<file path="config.mk">
export PLATFORM = asap7
export DESIGN_NAME = read_level_detector_flat
export DESIGN_NICKNAME = d
export VERILOG_FILES = /design/src/rtl/read_level_detector_if.sv /design/src/rtl/read_level_detector.sv /design/src/flat_wrapper.sv
export SDC_FILE = /design/constraint.sdc
export NUM_CORES = 1
export LEC_CHECK = 0
export ABC_CLOCK_PERIOD_IN_PS = 1090
export BUFFER_PORTS_ARGS = -buffer_cell BUFx3_ASAP7_75t_R
export CAP_MARGIN = 20
export CORE_ASPECT_RATIO = 0.75
export CORE_UTILIZATION = 40
export CORNER = BC
export DETAILED_ROUTE_END_ITERATION = 12
export GPL_ROUTABILITY_DRIVEN = 0
export SETUP_SLACK_MARGIN = 10.0
export SLEW_MARGIN = 25
export SYNTH_ARGS = -nofsm -noshare
export SYNTH_HDL_FRONTEND = slang
export SYNTH_SLANG_ARGS = --single-unit
</file>
<file path="constraint.sdc">
# times in ps, capacitances in fF
create_clock -name clk -period 1090 [get_ports clk]
set_clock_uncertainty 20 [all_clocks]
set_input_delay 218 -clock clk [delete_from_list [all_inputs] [get_ports clk]]
set_output_delay 218 -clock clk [all_outputs]
set_load 0.5 [all_outputs]
</file>
<file path="src/rtl/read_level_detector_if.sv">
// Bus bundle for read_level_detector.
//  slave  : the detector (consumes levels/voltages/start, drives results)
//  master : the environment feeding the detector
// Inputs to the detector:
//  levelValid/levelIn     written-level push into the FIFO
//  voltageValid/voltageIn distorted Vth to slice (pops the FIFO head)
//  start                  begin a new measurement frame
// Outputs from the detector:
//  detectValid/detectLevel/symbolError  per-symbol result
//  busy/done                            frame FSM status
//  symbolCount/symbolErrCount/bitErrCount frame counters
//  fifoOverflow/fifoUnderflow           sticky FIFO error flags
interface read_level_detector_if;
  logic        levelValid;
  logic [1:0]  levelIn;
  logic        voltageValid;
  logic [15:0] voltageIn;
  logic        start;
  logic        detectValid;
  logic [1:0]  detectLevel;
  logic        symbolError;
  logic        busy;
  logic        done;
  logic [31:0] symbolCount;
  logic [31:0] symbolErrCount;
  logic [31:0] bitErrCount;
  logic        fifoOverflow;
  logic        fifoUnderflow;

  modport slave (
    input  levelValid, levelIn, voltageValid, voltageIn, start,
    output detectValid, detectLevel, symbolError, busy, done,
           symbolCount, symbolErrCount, bitErrCount,
           fifoOverflow, fifoUnderflow
  );

  modport master (
    output levelValid, levelIn, voltageValid, voltageIn, start,
    input  detectValid, detectLevel, symbolError, busy, done,
           symbolCount, symbolErrCount, bitErrCount,
           fifoOverflow, fifoUnderflow
  );
endinterface

</file>
<file path="src/rtl/read_level_detector.sv">
// read_level_detector
//  Hard-decision read stage: slices a 16-bit distorted threshold voltage into
//  a 2-bit MLC level with three read references, compares it to the written
//  level queued in a FIFO at program time, and accumulates per-frame symbol,
//  symbol-error and Gray-coded bit-error counts.
// Ports:
//  clk    system clock
//  reset  synchronous, active-high reset
//  bus    read_level_detector_if.slave (see interface file for signal list)
module read_level_detector #(
  parameter logic [15:0] VREF1      = 16'd2048,
  parameter logic [15:0] VREF2      = 16'd4096,
  parameter logic [15:0] VREF3      = 16'd6144,
  parameter int          FIFO_DEPTH = 16,
  parameter logic [31:0] FRAME_LEN  = 32'd1024
) (
  input logic                   clk,
  input logic                   reset,
  read_level_detector_if.slave  bus
);

  localparam int AW = $clog2(FIFO_DEPTH);
  localparam logic [AW:0] DEPTH_C = (AW+1)'(FIFO_DEPTH);

  localparam logic [1:0] S_IDLE = 2'd0;
  localparam logic [1:0] S_RUN  = 2'd1;
  localparam logic [1:0] S_DONE = 2'd2;

  // Gray map chosen so adjacent levels differ by one bit.
  function automatic logic [1:0] gray(input logic [1:0] lvl);
    case (lvl)
      2'd0:    gray = 2'b11;
      2'd1:    gray = 2'b10;
      2'd2:    gray = 2'b00;
      default: gray = 2'b01;
    endcase
  endfunction

  function automatic logic [31:0] sat_add(input logic [31:0] a, input logic [1:0] b);
    logic [32:0] s;
    s = {1'b0, a} + {31'd0, b};
    sat_add = s[32] ? 32'hFFFF_FFFF : s[31:0];
  endfunction

  // ---------------- state ----------------
  logic [FIFO_DEPTH-1:0][1:0] fifo_mem_q, fifo_mem_d;
  logic [AW-1:0]              wr_ptr_q, wr_ptr_d;
  logic [AW-1:0]              rd_ptr_q, rd_ptr_d;
  logic [AW:0]                fifo_cnt_q, fifo_cnt_d;

  logic [1:0]  state_q, state_d;
  logic        det_valid_q, det_valid_d;
  logic [1:0]  det_level_q, det_level_d;
  logic        sym_err_q, sym_err_d;
  logic        done_q, done_d;
  logic [31:0] sym_cnt_q, sym_cnt_d;
  logic [31:0] sym_err_cnt_q, sym_err_cnt_d;
  logic [31:0] bit_err_cnt_q, bit_err_cnt_d;
  logic        ovf_q, ovf_d;
  logic        udf_q, udf_d;

  // ---------------- datapath ----------------
  logic       fifo_empty, fifo_full;
  logic       do_pop, do_push, ovf_evt, udf_evt, start_acc;
  logic [1:0] head_lvl, slice_lvl, gray_x, bit_err;
  logic       mismatch;

  always_comb begin
    fifo_empty = (fifo_cnt_q == '0);
    fifo_full  = (fifo_cnt_q == DEPTH_C);
    // Pop only real data; an empty pop never bypasses a same-cycle push.
    do_pop     = bus.voltageValid && !fifo_empty;
    // A simultaneous pop frees a slot, so push succeeds even when full.
    do_push    = bus.levelValid && (!fifo_full || do_pop);
    ovf_evt    = bus.levelValid && fifo_full && !do_pop;
    udf_evt    = bus.voltageValid && fifo_empty;
    head_lvl   = fifo_mem_q[rd_ptr_q];

    // Equality with a reference resolves to the upper level.
    if (bus.voltageIn < VREF1)      slice_lvl = 2'd0;
    else if (bus.voltageIn < VREF2) slice_lvl = 2'd1;
    else if (bus.voltageIn < VREF3) slice_lvl = 2'd2;
    else                            slice_lvl = 2'd3;

    mismatch = do_pop && (slice_lvl != head_lvl);
    gray_x   = do_pop ? (gray(head_lvl) ^ gray(slice_lvl)) : 2'b00;
    bit_err  = {1'b0, gray_x[1]} + {1'b0, gray_x[0]};
  end

  // ---------------- FIFO next state ----------------
  always_comb begin
    fifo_mem_d = fifo_mem_q;
    wr_ptr_d   = wr_ptr_q;
    rd_ptr_d   = rd_ptr_q;
    fifo_cnt_d = fifo_cnt_q;
    if (do_push) begin
      fifo_mem_d[wr_ptr_q] = bus.levelIn;
      wr_ptr_d             = wr_ptr_q + 1'b1;
    end
    if (do_pop) rd_ptr_d = rd_ptr_q + 1'b1;
    case ({do_push, do_pop})
      2'b10:   fifo_cnt_d = fifo_cnt_q + 1'b1;
      2'b01:   fifo_cnt_d = fifo_cnt_q - 1'b1;
      default: fifo_cnt_d = fifo_cnt_q;
    endcase
  end

  // ---------------- detection + FSM/counters ----------------
  always_comb begin
    det_valid_d   = bus.voltageValid;
    det_level_d   = bus.voltageValid ? slice_lvl : det_level_q;
    sym_err_d     = mismatch;
    done_d        = 1'b0;
    state_d       = state_q;
    sym_cnt_d     = sym_cnt_q;
    sym_err_cnt_d = sym_err_cnt_q;
    bit_err_cnt_d = bit_err_cnt_q;
    ovf_d         = ovf_q;
    udf_d         = udf_q;

    // start is only honoured outside RUN.
    start_acc = bus.start && (state_q != S_RUN);

    if (start_acc) begin
      state_d       = S_RUN;
      sym_cnt_d     = '0;
      sym_err_cnt_d = '0;
      bit_err_cnt_d = '0;
      ovf_d         = 1'b0;
      udf_d         = 1'b0;
    end else if (state_q == S_RUN && do_pop) begin
      sym_cnt_d     = sat_add(sym_cnt_q, 2'd1);
      sym_err_cnt_d = sat_add(sym_err_cnt_q, {1'b0, mismatch});
      bit_err_cnt_d = sat_add(bit_err_cnt_q, bit_err);
      // FRAME_LEN of zero means free-running: never finish.
      if (FRAME_LEN != 32'd0 && sym_cnt_d == FRAME_LEN) begin
        state_d = S_DONE;
        done_d  = 1'b1;
      end
    end

    // Same-cycle FIFO errors win over a clearing start.
    if (ovf_evt) ovf_d = 1'b1;
    if (udf_evt) udf_d = 1'b1;
  end

  always_ff @(posedge clk) begin
    if (reset) begin
      fifo_mem_q    <= '0;
      wr_ptr_q      <= '0;
      rd_ptr_q      <= '0;
      fifo_cnt_q    <= '0;
      state_q       <= S_IDLE;
      det_valid_q   <= 1'b0;
      det_level_q   <= 2'd0;
      sym_err_q     <= 1'b0;
      done_q        <= 1'b0;
      sym_cnt_q     <= '0;
      sym_err_cnt_q <= '0;
      bit_err_cnt_q <= '0;
      ovf_q         <= 1'b0;
      udf_q         <= 1'b0;
    end else begin
      fifo_mem_q    <= fifo_mem_d;
      wr_ptr_q      <= wr_ptr_d;
      rd_ptr_q      <= rd_ptr_d;
      fifo_cnt_q    <= fifo_cnt_d;
      state_q       <= state_d;
      det_valid_q   <= det_valid_d;
      det_level_q   <= det_level_d;
      sym_err_q     <= sym_err_d;
      done_q        <= done_d;
      sym_cnt_q     <= sym_cnt_d;
      sym_err_cnt_q <= sym_err_cnt_d;
      bit_err_cnt_q <= bit_err_cnt_d;
      ovf_q         <= ovf_d;
      udf_q         <= udf_d;
    end
  end

  assign bus.detectValid    = det_valid_q;
  assign bus.detectLevel    = det_level_q;
  assign bus.symbolError    = sym_err_q;
  assign bus.busy           = (state_q == S_RUN);
  assign bus.done           = done_q;
  assign bus.symbolCount    = sym_cnt_q;
  assign bus.symbolErrCount = sym_err_cnt_q;
  assign bus.bitErrCount    = bit_err_cnt_q;
  assign bus.fifoOverflow   = ovf_q;
  assign bus.fifoUnderflow  = udf_q;

endmodule

</file>
<file path="src/flat_wrapper.sv">
// flat-port wrapper written by rule: the top's interface ports become plain ports
module read_level_detector_flat 
#(
  parameter logic [15:0] VREF1      = 16'd2048,
  parameter logic [15:0] VREF2      = 16'd4096,
  parameter logic [15:0] VREF3      = 16'd6144,
  parameter int          FIFO_DEPTH = 16,
  parameter logic [31:0] FRAME_LEN  = 32'd1024
)
  (clk, reset, bus_levelValid, bus_levelIn, bus_voltageValid, bus_voltageIn, bus_start, bus_detectValid, bus_detectLevel, bus_symbolError, bus_busy, bus_done, bus_symbolCount, bus_symbolErrCount, bus_bitErrCount, bus_fifoOverflow, bus_fifoUnderflow);
  read_level_detector_if bus_i ();
  input logic clk;
  input logic reset;
  input wire logic [$bits(bus_i.levelValid)-1:0] bus_levelValid;
  input wire logic [$bits(bus_i.levelIn)-1:0] bus_levelIn;
  input wire logic [$bits(bus_i.voltageValid)-1:0] bus_voltageValid;
  input wire logic [$bits(bus_i.voltageIn)-1:0] bus_voltageIn;
  input wire logic [$bits(bus_i.start)-1:0] bus_start;
  output wire logic [$bits(bus_i.detectValid)-1:0] bus_detectValid;
  output wire logic [$bits(bus_i.detectLevel)-1:0] bus_detectLevel;
  output wire logic [$bits(bus_i.symbolError)-1:0] bus_symbolError;
  output wire logic [$bits(bus_i.busy)-1:0] bus_busy;
  output wire logic [$bits(bus_i.done)-1:0] bus_done;
  output wire logic [$bits(bus_i.symbolCount)-1:0] bus_symbolCount;
  output wire logic [$bits(bus_i.symbolErrCount)-1:0] bus_symbolErrCount;
  output wire logic [$bits(bus_i.bitErrCount)-1:0] bus_bitErrCount;
  output wire logic [$bits(bus_i.fifoOverflow)-1:0] bus_fifoOverflow;
  output wire logic [$bits(bus_i.fifoUnderflow)-1:0] bus_fifoUnderflow;
  assign bus_i.levelValid = bus_levelValid;
  assign bus_i.levelIn = bus_levelIn;
  assign bus_i.voltageValid = bus_voltageValid;
  assign bus_i.voltageIn = bus_voltageIn;
  assign bus_i.start = bus_start;
  assign bus_detectValid = bus_i.detectValid;
  assign bus_detectLevel = bus_i.detectLevel;
  assign bus_symbolError = bus_i.symbolError;
  assign bus_busy = bus_i.busy;
  assign bus_done = bus_i.done;
  assign bus_symbolCount = bus_i.symbolCount;
  assign bus_symbolErrCount = bus_i.symbolErrCount;
  assign bus_bitErrCount = bus_i.bitErrCount;
  assign bus_fifoOverflow = bus_i.fifoOverflow;
  assign bus_fifoUnderflow = bus_i.fifoUnderflow;
  read_level_detector #(.VREF1(VREF1), .VREF2(VREF2), .VREF3(VREF3), .FIFO_DEPTH(FIFO_DEPTH), .FRAME_LEN(FRAME_LEN)) u_core (.clk(clk), .reset(reset), .bus(bus_i));
endmodule
</file>
### Word level (Yosys, flattened, before mapping)

Cells that the tools add are included.

* register bits: 150
* bits of input ports: 23
* output and inout bits: 104

* add/sub/neg operators: 8
* $lt $le $gt $ge: 6
* eq/ne operators: 11
* muxes and demuxes: 22
* bitwise operators: 2
* reductions and logical operators: 25

Operators with widths (number)
* $mux W32: 3
* $add A32 B1 Y33: 1
* $add A32 B1 Y33 const B: 1
* $add A32 B2 Y33: 1
* $bwmux W32: 1
* $eq A32 B11 Y1 const B: 1
* $lt A16 B13 Y1 const B: 2
* $lt A16 B12 Y1 const B: 1
* $pmux W2 S3: 2
* $lt A4 B5 Y1 const B: 2
* $mux W2: 5
* $pmux W5 S2: 1
* $reduce_bool A2 Y1: 5
* $logic_and A1 B1 Y1: 9
* $add A4 B1 Y4 const B: 2
* $bmux W2 S4: 1
* $demux W2 S4: 1
* $eq A2 B1 Y1 const B: 4
* $mux W1: 8
* $eq A2 B2 Y1 const B: 3
* $add A5 B1 Y5 const B: 1
* $eq A5 B5 Y1 const B: 1
* $logic_not A5 Y1: 1
* $sub A5 B1 Y5 const B: 1
* 12 further kinds: 16

### Logic depth before layout (Yosys ltp)

Gate-level depths: netlist (run 1).

* word-level depth: 11
* gate-level depth with buffers: 18
* depth with buffers taken out: 15

### Worst setup path before layout (run 1)

No wires, ideal clock.

* kind: input to register
* start point: in bus_voltageIn[11]
* end point: reg u_core.bit_err_cnt_q[26], in the netlist u_core.bus.bitErrCount[26]
* arrival: 524.2 ps
* required time: 1054.8 ps
* setup slack: 530.6 ps
* cell stages on the path: 14
* buffers on the path: 2
* cell sequence: OR4x1 -> OAI22x1 -> XNOR2x2 -> XNOR2x2 -> AND2x2 -> FAx1 -> OR5x1 -> BUFx3 -> OR4x1 -> OR2x2 -> BUFx6f -> OR3x1 -> NAND2x1 -> OA211x2

* longest elaborated chain between the ends: 11
* elaborated cells between the ends (all ways): 15
* classes of those cells: add/sub: 2; order compare: 3; eq/ne: 2; mux: 6; bitwise: 1; reduce/logical: 1

Ends and longest elaborated chain
* from (decl): line flat_wrapper.sv:17 `input wire logic [$bits(bus_i.voltageIn)-1:0] bus_voltageIn;`
* $lt A16 B13 Y1: line read_level_detector.sv:82 `else if (bus.voltageIn < VREF3) slice_lvl = 2'd2;`
* $mux W1: line read_level_detector.sv:82
* $mux W2: line read_level_detector.sv:81 `else if (bus.voltageIn < VREF2) slice_lvl = 2'd1;`
* $mux W2 *: line read_level_detector.sv:80 `if (bus.voltageIn < VREF1) slice_lvl = 2'd0;`
* $eq A2 B2 Y1 (tied with other cells): line read_level_detector.sv:31 `case (lvl)`
* $pmux W2 S3 *: line read_level_detector.sv:31
* $xor A2 B2 Y2 *: line read_level_detector.sv:86 `gray_x = do_pop ? (gray(head_lvl) ^ gray(slice_lvl)) : 2'b00;`
* $mux W2 *: line read_level_detector.sv:86
* $add A1 B1 Y2 *: line read_level_detector.sv:87 `bit_err = {1'b0, gray_x[1]} + {1'b0, gray_x[0]};`
* $add A32 B2 Y33 *: line read_level_detector.sv:41 `s = {1'b0, a} + {31'd0, b};`
* $mux W32 *: line read_level_detector.sv:42 `sat_add = s[32] ? 32'hFFFF_FFFF : s[31:0];`
* to (signal assigned): line read_level_detector.sv:175 `bit_err_cnt_q <= bit_err_cnt_d;`
* to (decl): line read_level_detector.sv:58 `logic [31:0] bit_err_cnt_q, bit_err_cnt_d;`

Every way passes the cells marked *; elsewhere a longest branch is shown, timed or not.
A chain may end at the register's enable or synchronous reset.

### Worst setup path after layout (run 1)

* start point: in bus_voltageIn[11]
* end point: reg u_core.bit_err_cnt_q[6], in the netlist u_core.bus.bitErrCount[6]

Same word-level chain as after synthesis.

==> flow_summary_export.csv, run 1 <==
group,metric,value,unit
logic_synthesis,synth_compound_area_frac,0.2015,
cts,cts_resized,0,
die,die_y,16.92,µm
setup_path,end_kind,"flop",
logic_synthesis,synth-xor-area-share,0.09459,
min_path,hold_path.startpoint,"u_core.state_q[1]$_SDFFE_PP0P_",
cts,holdBufCountCts,0,
cts,cts_htree_levels,4,
placed_design,placedCellCount,1108,
global_route,use_m3,0.1417,
cts,clockBufferDepth,2,
logic_synthesis,synth_seq_cells,150,
timing,whs,17.36,ps
min_path,worstHoldPathType,"reg -> reg",
setup_path,reg2regPathDepth,14,
cells_and_area,regArea,43.74,µm²
logic_synthesis,ys_warn_count,1,
logic_synthesis,syn-cell-area,118.7,µm²
cells_and_area,drive_above_1_share,0.4192,
cells_and_area,utilization,0.4620,
logic_synthesis,ys_seq_area_frac,0.3686,
setup_path,startpoint_type,"input port",
cts,cts_buffers,17,
pwr,p_total,0.5697,mW
cts,clock_latency,63,ps
logic_synthesis,syn_nets,958,
detailed_routing,wl_m2,1.107,mm
die,die_w,21.89,µm
logic_synthesis,async_flop_share,0,
detailed_routing,ant_nets,0,
global_route,grt.busiest_layer,"M2",
pwr,p_leak,93.69,nW
cells_and_area,final_nets,1047,
setup_path,critPathRequiredTime,1120,ps
detailed_routing,drtPass1Iterations,4,
cts,post-cts-setup-buffers,0,
outcome,outcome,"completed",
global_route,grt_pass1_vias,7623,
setup_path,path_class,"in -> reg",
global_route,grt_use_m2,0.2000,
setup_path,r2r_slack,555,ps
timing,max_clock_freq,1.817,GHz
timing,drv_slew,0,
min_path,hold_path_depth,1,
cts,clock_sinks,150,
global_route,grt_max_degree,80,
cts,root_buffer,"BUFx4",
die,io_pins,127,
detailed_routing,wl,2.390,mm
detailed_routing,dr_wl_m3,1.063,mm
detailed_routing,dr_wl_m4,162,µm
placed_design,io_buffer_count,115,
logic_synthesis,netlist_instances,932,
global_route,grt_use_total,0.07828,
cells_and_area,diodes,0,
die,initial_utilization,0.4107,
setup_path,r2r_end,"u_core.bus.bitErrCount[6]$_SDFFE_PP0P_",
cells_and_area,num-fill-cells,1449,
logic_synthesis,synth.distinct_cells,36,
placed_design,dp_hpwl,1.701,mm
cts,cts_tree,"built",
placed_design,place_area,128.1,µm²
placed_design,pre_cts_ws,470.6,ps
detailed_routing,drt-initial-drc-count,214,
die,std_cell_rows,54,
cts,path_clk_slew,14,ps
min_path,min_to,"u_core.state_q[1]$_SDFFE_PP0P_",
die,core_area,288.9,µm²
run,maxCapViolCount,0,
timing,fin_crit,550.3,ps
detailed_routing,viasPerCell,7.388,
pwr,power.density,4268,mW/mm²
global_route,gr-usage-m4,0.02375,
timing,fin_tns_setup,0,ps
die,dieArea,370.3,µm²
logic_synthesis,synthAdderAreaFrac,0.005160,
detailed_routing,avgRoutedWirePerCell,2.095,µm
timing,finalCritPeriodShare,0.5049,
pwr,ir_worst_vdd,1.685,mV
logic_synthesis,synth_area_per_cell,0.1273,µm²
global_route,grt_overflow,0,
logic_synthesis,synth_comb_area_leader,"simple AND/OR/NAND/NOR gates",
timing,setup_slack,539.7,ps
global_route,grt_pass1_wl,3.797,mm
logic_synthesis,synthFlopType,"DFFHQNx1",
timing,setup_viol,0,
cells_and_area,final_cell_area,133.5,µm²
setup_path,worstPathMaxFanout,25,
timing,slew_headroom,0.2856,
timing,grt_setup_unrepaired,"no",
cells_and_area,multi_input_area,65.04,µm²
cells_and_area,syn_to_final_growth,12.47,%
setup_path,r2r_start,"u_core.rd_ptr_q[0]$_SDFFE_PP0P_",
detailed_routing,drc_errors,0,
timing,hold_viol_final,0,
cells_and_area,final-instance-count-excl-fill,1141,
logic_synthesis,synthSimpleGateAreaFrac,0.2468,
detailed_routing,vias,8430,
timing,max_slew.worst_pin.slew,228.6,ps
setup_path,critPathArrivalTime,580,ps
==> report_power, final <==
group	total (mW)	internal, mW	switching [mW]
Sequential	0.235	0.223	0.0118
Combinational	0.133	0.0658	0.0672
Clock	0.201	0.114	0.0879
==> cells in the mapped netlist, types with 4 or more instances <==
library cell,count,area share
OR2x2,30,0.022
NOR2x1,23,0.017
AO21x1,22,0.016
XNOR2x2,69,0.093
OR3x1,71,0.052
INVx1,137,0.050
AND3x1,24,0.018
AND5x1,7,0.0069
BUFx3,8,0.0059
OA21x2,74,0.064
BUFx2,36,0.022
NOR3x1,7,0.0095
AOI211x1,5,0.0074
OA211x2,72,0.071
AND2x2,28,0.021
OR4x1,39,0.034
DFFHQNx1,150,0.37
OAI21x1,20,0.020
AOI21x1,5,0.0049
OR5x1,16,0.016
AO211x2,4,0.0079
NAND2x1,61,0.045
==> how the worst max path moves through the flow <==
stage | startpoint | to | slack, ps | cells past startpoint
after global placement | bus_voltageIn[11] | u_core.bus.bitErrCount[1]$_SDFFE_PP0P_ | 471 | 13
final | bus_voltageIn[11] | u_core.bus.bitErrCount[6]$_SDFFE_PP0P_ | 540 | 12
after global routing | bus_voltageIn[11] | u_core.bus.bitErrCount[1]$_SDFFE_PP0P_ | 530 | 13
after CTS | bus_voltageIn[13] | u_core.bus.bitErrCount[1]$_SDFFE_PP0P_ | 539 | 13
after floorplan | bus_voltageIn[11] | u_core.bus.bitErrCount[26]$_SDFFE_PP0P_ | 531 | 14
after detailed placement | bus_voltageIn[13] | u_core.bus.bitErrCount[1]$_SDFFE_PP0P_ | 471 | 13
==> cell usage in the layout (no fill, tap or decap), types with 3 or more instances in the layout <==
cell | netlist | final
AOI21x1 | 5 | 5
BUFx10 | 0 | 16
INVx1 | 137 | 137
BUFx3 | 8 | 116
XNOR2x2 | 69 | 69
FAx1 | 3 | 3
AND2x2 | 28 | 28
DFFHQNx1 | 150 | 150
OA211x2 | 72 | 72
OR2x2 | 30 | 30
OR3x1 | 71 | 71
AO211x2 | 4 | 4
OA21x2 | 74 | 74
AO21x1 | 22 | 22
AND3x1 | 24 | 24
OR5x1 | 16 | 16
AND5x1 | 7 | 7
NOR2x1 | 23 | 23
NOR3x1 | 7 | 7
OR4x1 | 39 | 39
INVx3 | 0 | 7
AOI211x1 | 5 | 5
OAI21x1 | 20 | 20
AND4x1 | 3 | 3
NAND2x1 | 61 | 61
==> sequential cells by signal (all words and copies together) (netlist names) <==
register,count
u_core.bus.bitErrCount,32
u_core.bus.detectLevel,2
u_core.bus.detectValid,1
u_core.bus.done,1
u_core.bus.fifoOverflow,1
u_core.bus.fifoUnderflow,1
u_core.bus.symbolCount,32
u_core.bus.symbolErrCount,32
u_core.bus.symbolError,1
u_core.fifo_cnt_q,5
u_core.fifo_mem_q,32
u_core.rd_ptr_q,4
u_core.state_q,2
u_core.wr_ptr_q,4
==> cells by family (layout without fill, tap and decap cells) <==
kind of cell | count (synthesis) | in the layout
AOI/OAI and AO/OA | 211 | 211
xor gates and xnor gates | 70 | 70
adders and majority gates | 3 | 3
buffers and inverters | 186 | 287
DFF | 150 | 150
and+or+nand+nor | 312 | 312
==> critical path: stages <==
cell     delay, ps
BUFx3           11
OR4x1           42
OAI22x1         19
XNOR2x2         28
XNOR2x2         20
AND2x2          17
FAx1            26
OR5x1           56
OR4x1           38
OR2x2           32
NOR2x2          36
OA21x2          27
==> final cells by class <==
cell class,count,share of cell area
Sequential cell,150,0.3277
Inverter,138,0.04533
Clock inverter,10,0.006226
Clock buffer,21,0.03168
Timing Repair Buffer,118,0.07821
Multi-Input combinational cell,596,0.4873
Tap cell,108,0.02359
==> layer usage <==
metal | part of all wire | vias to the layer above
M1 | - | 3355
M2 | 0.46 | 4598
M3 | 0.44 | 394
M4 | 0.068 | 83
M5 | 0.024 | 0
M6 | 0 | 0
M7 | 0 | -
Note: power is estimated with default switching activity, not from simulation.
==> run 2, diff against run 1 <==
--- a/config.mk
+++ b/config.mk
@@ -5,7 +5,7 @@
 export SDC_FILE = /design/constraint.sdc
 export NUM_CORES = 1
 export LEC_CHECK = 0
-export ABC_CLOCK_PERIOD_IN_PS = 1090
+export ABC_CLOCK_PERIOD_IN_PS = 540
 export BUFFER_PORTS_ARGS = -buffer_cell BUFx3_ASAP7_75t_R
 export CAP_MARGIN = 20
 export CORE_ASPECT_RATIO = 0.75
==> constraint.sdc (replaced) <==
# times in ps, capacitances in fF
create_clock -name clk -period 540 [get_ports clk]
set_clock_uncertainty 20 [all_clocks]
set_input_delay 108 -clock clk [delete_from_list [all_inputs] [get_ports clk]]
set_output_delay 108 -clock clk [all_outputs]
set_load 0.5 [all_outputs]
==> run 2 against run 1 <==
Net effect:
- combinational power rose by 110%
- wire length rose by 0.92%
- final area rose by 1.4%
- setup slack got worse by 470 ps
- sequential power rose by 98%
- die area did not move
- sequential share of layout area fell by 0.44 points
- critical path depth rose by 3
- sequential cell count did not move
- non-clock buffer count rose by 5
- worst hold slack got worse by 0.43 ps
- largest cell class unchanged
==> flow_summary_export.csv, run 2 (synthesis results as in run 1) <==
group,metric,value,unit
outcome,outcome,"completed",
min_path,hold_path_depth,1,
min_path,worstHoldPathType,"reg -> reg",
detailed_routing,drtPass1Iterations,4,
placed_design,placedCellCount,1115,
die,std_cell_rows,54,
run,maxCapViolCount,0,
timing,max_clock_freq,2.107,GHz
die,die_w,21.89,µm
placed_design,io_buffer_count,115,
cells_and_area,mostFrequentLayoutCells,"DFFHQNx1 (150), INVx1 (137), BUFx3 (123)",
detailed_routing,wl_m2,1.115,mm
detailed_routing,wl,2.412,mm
timing,finalCritPeriodShare,0.8790,
placed_design,dp_hpwl,1.712,mm
global_route,grt_pass1_wl,3.824,mm
setup_path,end_kind,"flop",
timing,grt_setup_unrepaired,"no",
timing,drv_slew,0,
cts,clock_sinks,150,
cts,post-cts-setup-buffers,0,
setup_path,cp_slowest_cell,"DFFHQNx1",
detailed_routing,avgRoutedWirePerCell,2.103,µm
cells_and_area,num-fill-cells,1486,
cts,cts_resized,0,
detailed_routing,dr_wl_m3,1.064,mm
global_route,grt_use_total,0.07977,
cts,cts_buffers,17,
setup_path,r2r_end,"u_core.bus.bitErrCount[1]$_SDFFE_PP0P_",
cells_and_area,diodes,0,
cts,cts_htree_levels,4,
timing,whs,16.93,ps
pwr,ir_worst_vdd,3.132,mV
cells_and_area,final_common_cell,"DFFHQNx1",
detailed_routing,dr_wl_m4,164,µm
pwr,p_leak,95.39,nW
timing,slew_headroom,0.4412,
cts,path_clk_slew,14,ps
die,initial_utilization,0.4107,
detailed_routing,drc_errors,0,
setup_path,critPathArrivalTime,510,ps
setup_path,startpoint_type,"flop",
cts,clock_latency,65,ps
timing,setup_viol,0,
detailed_routing,ant_nets,0,
cts,root_buffer,"BUFx4",
global_route,use_m3,0.1402,
cells_and_area,drive_above_1_share,0.4225,
setup_path,cpPeakStageDelay,63,ps
global_route,grt_overflow,0,
timing,fin_crit,474.6,ps
setup_path,reg2regPathDepth,15,
setup_path,crit_top_cell,"AND2x2",
setup_path,worstPathMaxFanout,25,
global_route,grt_max_degree,62,
min_path,hold_path.startpoint,"u_core.state_q[1]$_SDFFE_PP0P_",
timing,hold_viol_final,0,
cells_and_area,final_nets,1052,
cts,clockBufferDepth,2,
cells_and_area,final-instance-count-excl-fill,1147,
die,die_y,16.92,µm
setup_path,r2r_slack,65,ps
pwr,power.density,9055,mW/mm²
die,dieArea,370.3,µm²
global_route,grt.busiest_layer,"M2",
setup_path,critPathRequiredTime,575,ps
setup_path,r2r_start,"u_core.rd_ptr_q[2]$_SDFFE_PP0P_",
timing,fin_tns_setup,0,ps
detailed_routing,vias,8462,
global_route,grt_pass1_vias,7673,
setup_path,path_class,"reg -> reg",
setup_path,crit_chain,"INVx2 -> OA211x2 -> AOI211x1 -> OR3x1 -> AND2x2 -> XNOR2x2 -> XNOR2x2 -> AND2x2 -> FAx1 -> OR5x1 -> OR4x1 -> OR2x2 -> NOR2x2 -> AO21x1 -> AND2x2",
global_route,grt_use_m2,0.2031,
timing,max_slew.worst_pin.slew,178.8,ps
min_path,min_to,"u_core.state_q[1]$_SDFFE_PP0P_",
cts,cts_tree,"built",
die,core_area,288.9,µm²
cts,holdBufCountCts,0,
global_route,gr-usage-m4,0.02731,
cells_and_area,syn_to_final_growth,14.02,%
detailed_routing,viasPerCell,7.378,
die,io_pins,127,
detailed_routing,drt-initial-drc-count,178,
==> run 2: cell count changes in the layout (fill, tap and decap cells not counted), sizes merged <==
cell,change
BUF,+7
CKINVDC,+2
INV,-3
==> run 2: metal layers <==
layer	share of wire	vias up
M1	-	3366
M2	0.46	4634
M3	0.44	376
M4	0.068	86
M5	0.028	0
M6	0	0
M7	0	-
==> run 2: layout make-up <==
type	instances	area (µm²)	share of cell area
clock buffers	23	5.307	0.03922
clock inverters	9	1.268	0.009374
flip-flops and latches	150	43.74	0.3232
well taps	108	3.149	0.02327
multi-input cells	596	65.04	0.4807
inverters	138	6.051	0.04472
repair buffers	123	10.76	0.07952
==> run 2: worst max-delay path: cells and delay by family (launching register included) <==
kind | cells | cell delay [ps]
XOR/XNOR | 2 | 44
AND/OR/NAND/NOR | 8 | 203
buffers and inverters | 1 | 27
AO/OA/AOI/OAI | 3 | 76
adder cells (fa/ha/maj) | 1 | 26
flip-flops | 1 | 63
==> run 2: per-stage QoR <==
stage | setup WS, ps | power, mW | utilization | instance area, µm²
6_report | 65.36 | 1.225 | 0.4683 | 135.3
5_1_grt | 50.41 | 1.259 | 0.4683 | 135.3
4_1_cts | 65.92 | 1.233 | 0.4683 | 135.3
3_5_place_dp | 53.09 | 0.7591 | 0.4456 | 128.7
3_3_place_gp | 54.28 | 0.7594 | 0.4456 | 128.7
2_1_floorplan | 90.61 | 0.7321 | - | 118.7
==> run 2: worst max-delay path by stage <==
stage,start,end,slack (ps),cells past startpoint
2_1_floorplan,bus_voltageIn[11],u_core.bus.bitErrCount[26]$_SDFFE_PP0P_,91,14
3_3_place_gp,bus_voltageIn[11],u_core.bus.bitErrCount[1]$_SDFFE_PP0P_,54,13
3_5_place_dp,bus_voltageIn[11],u_core.bus.bitErrCount[1]$_SDFFE_PP0P_,53,13
4_1_cts,u_core.rd_ptr_q[2]$_SDFFE_PP0P_,u_core.bus.bitErrCount[1]$_SDFFE_PP0P_,66,15
5_1_grt,u_core.rd_ptr_q[2]$_SDFFE_PP0P_,u_core.bus.bitErrCount[1]$_SDFFE_PP0P_,50,15
6_report,u_core.rd_ptr_q[2]$_SDFFE_PP0P_,u_core.bus.bitErrCount[1]$_SDFFE_PP0P_,65,15
==> run 2: power by group <==
| part | switching, mW | internal, mW |
|---|---|---|
| registers | 0.0150 | 0.451 |
| clock network | 0.188 | 0.292 |
| logic | 0.145 | 0.135 |
| total | 0.348 | 0.877 |
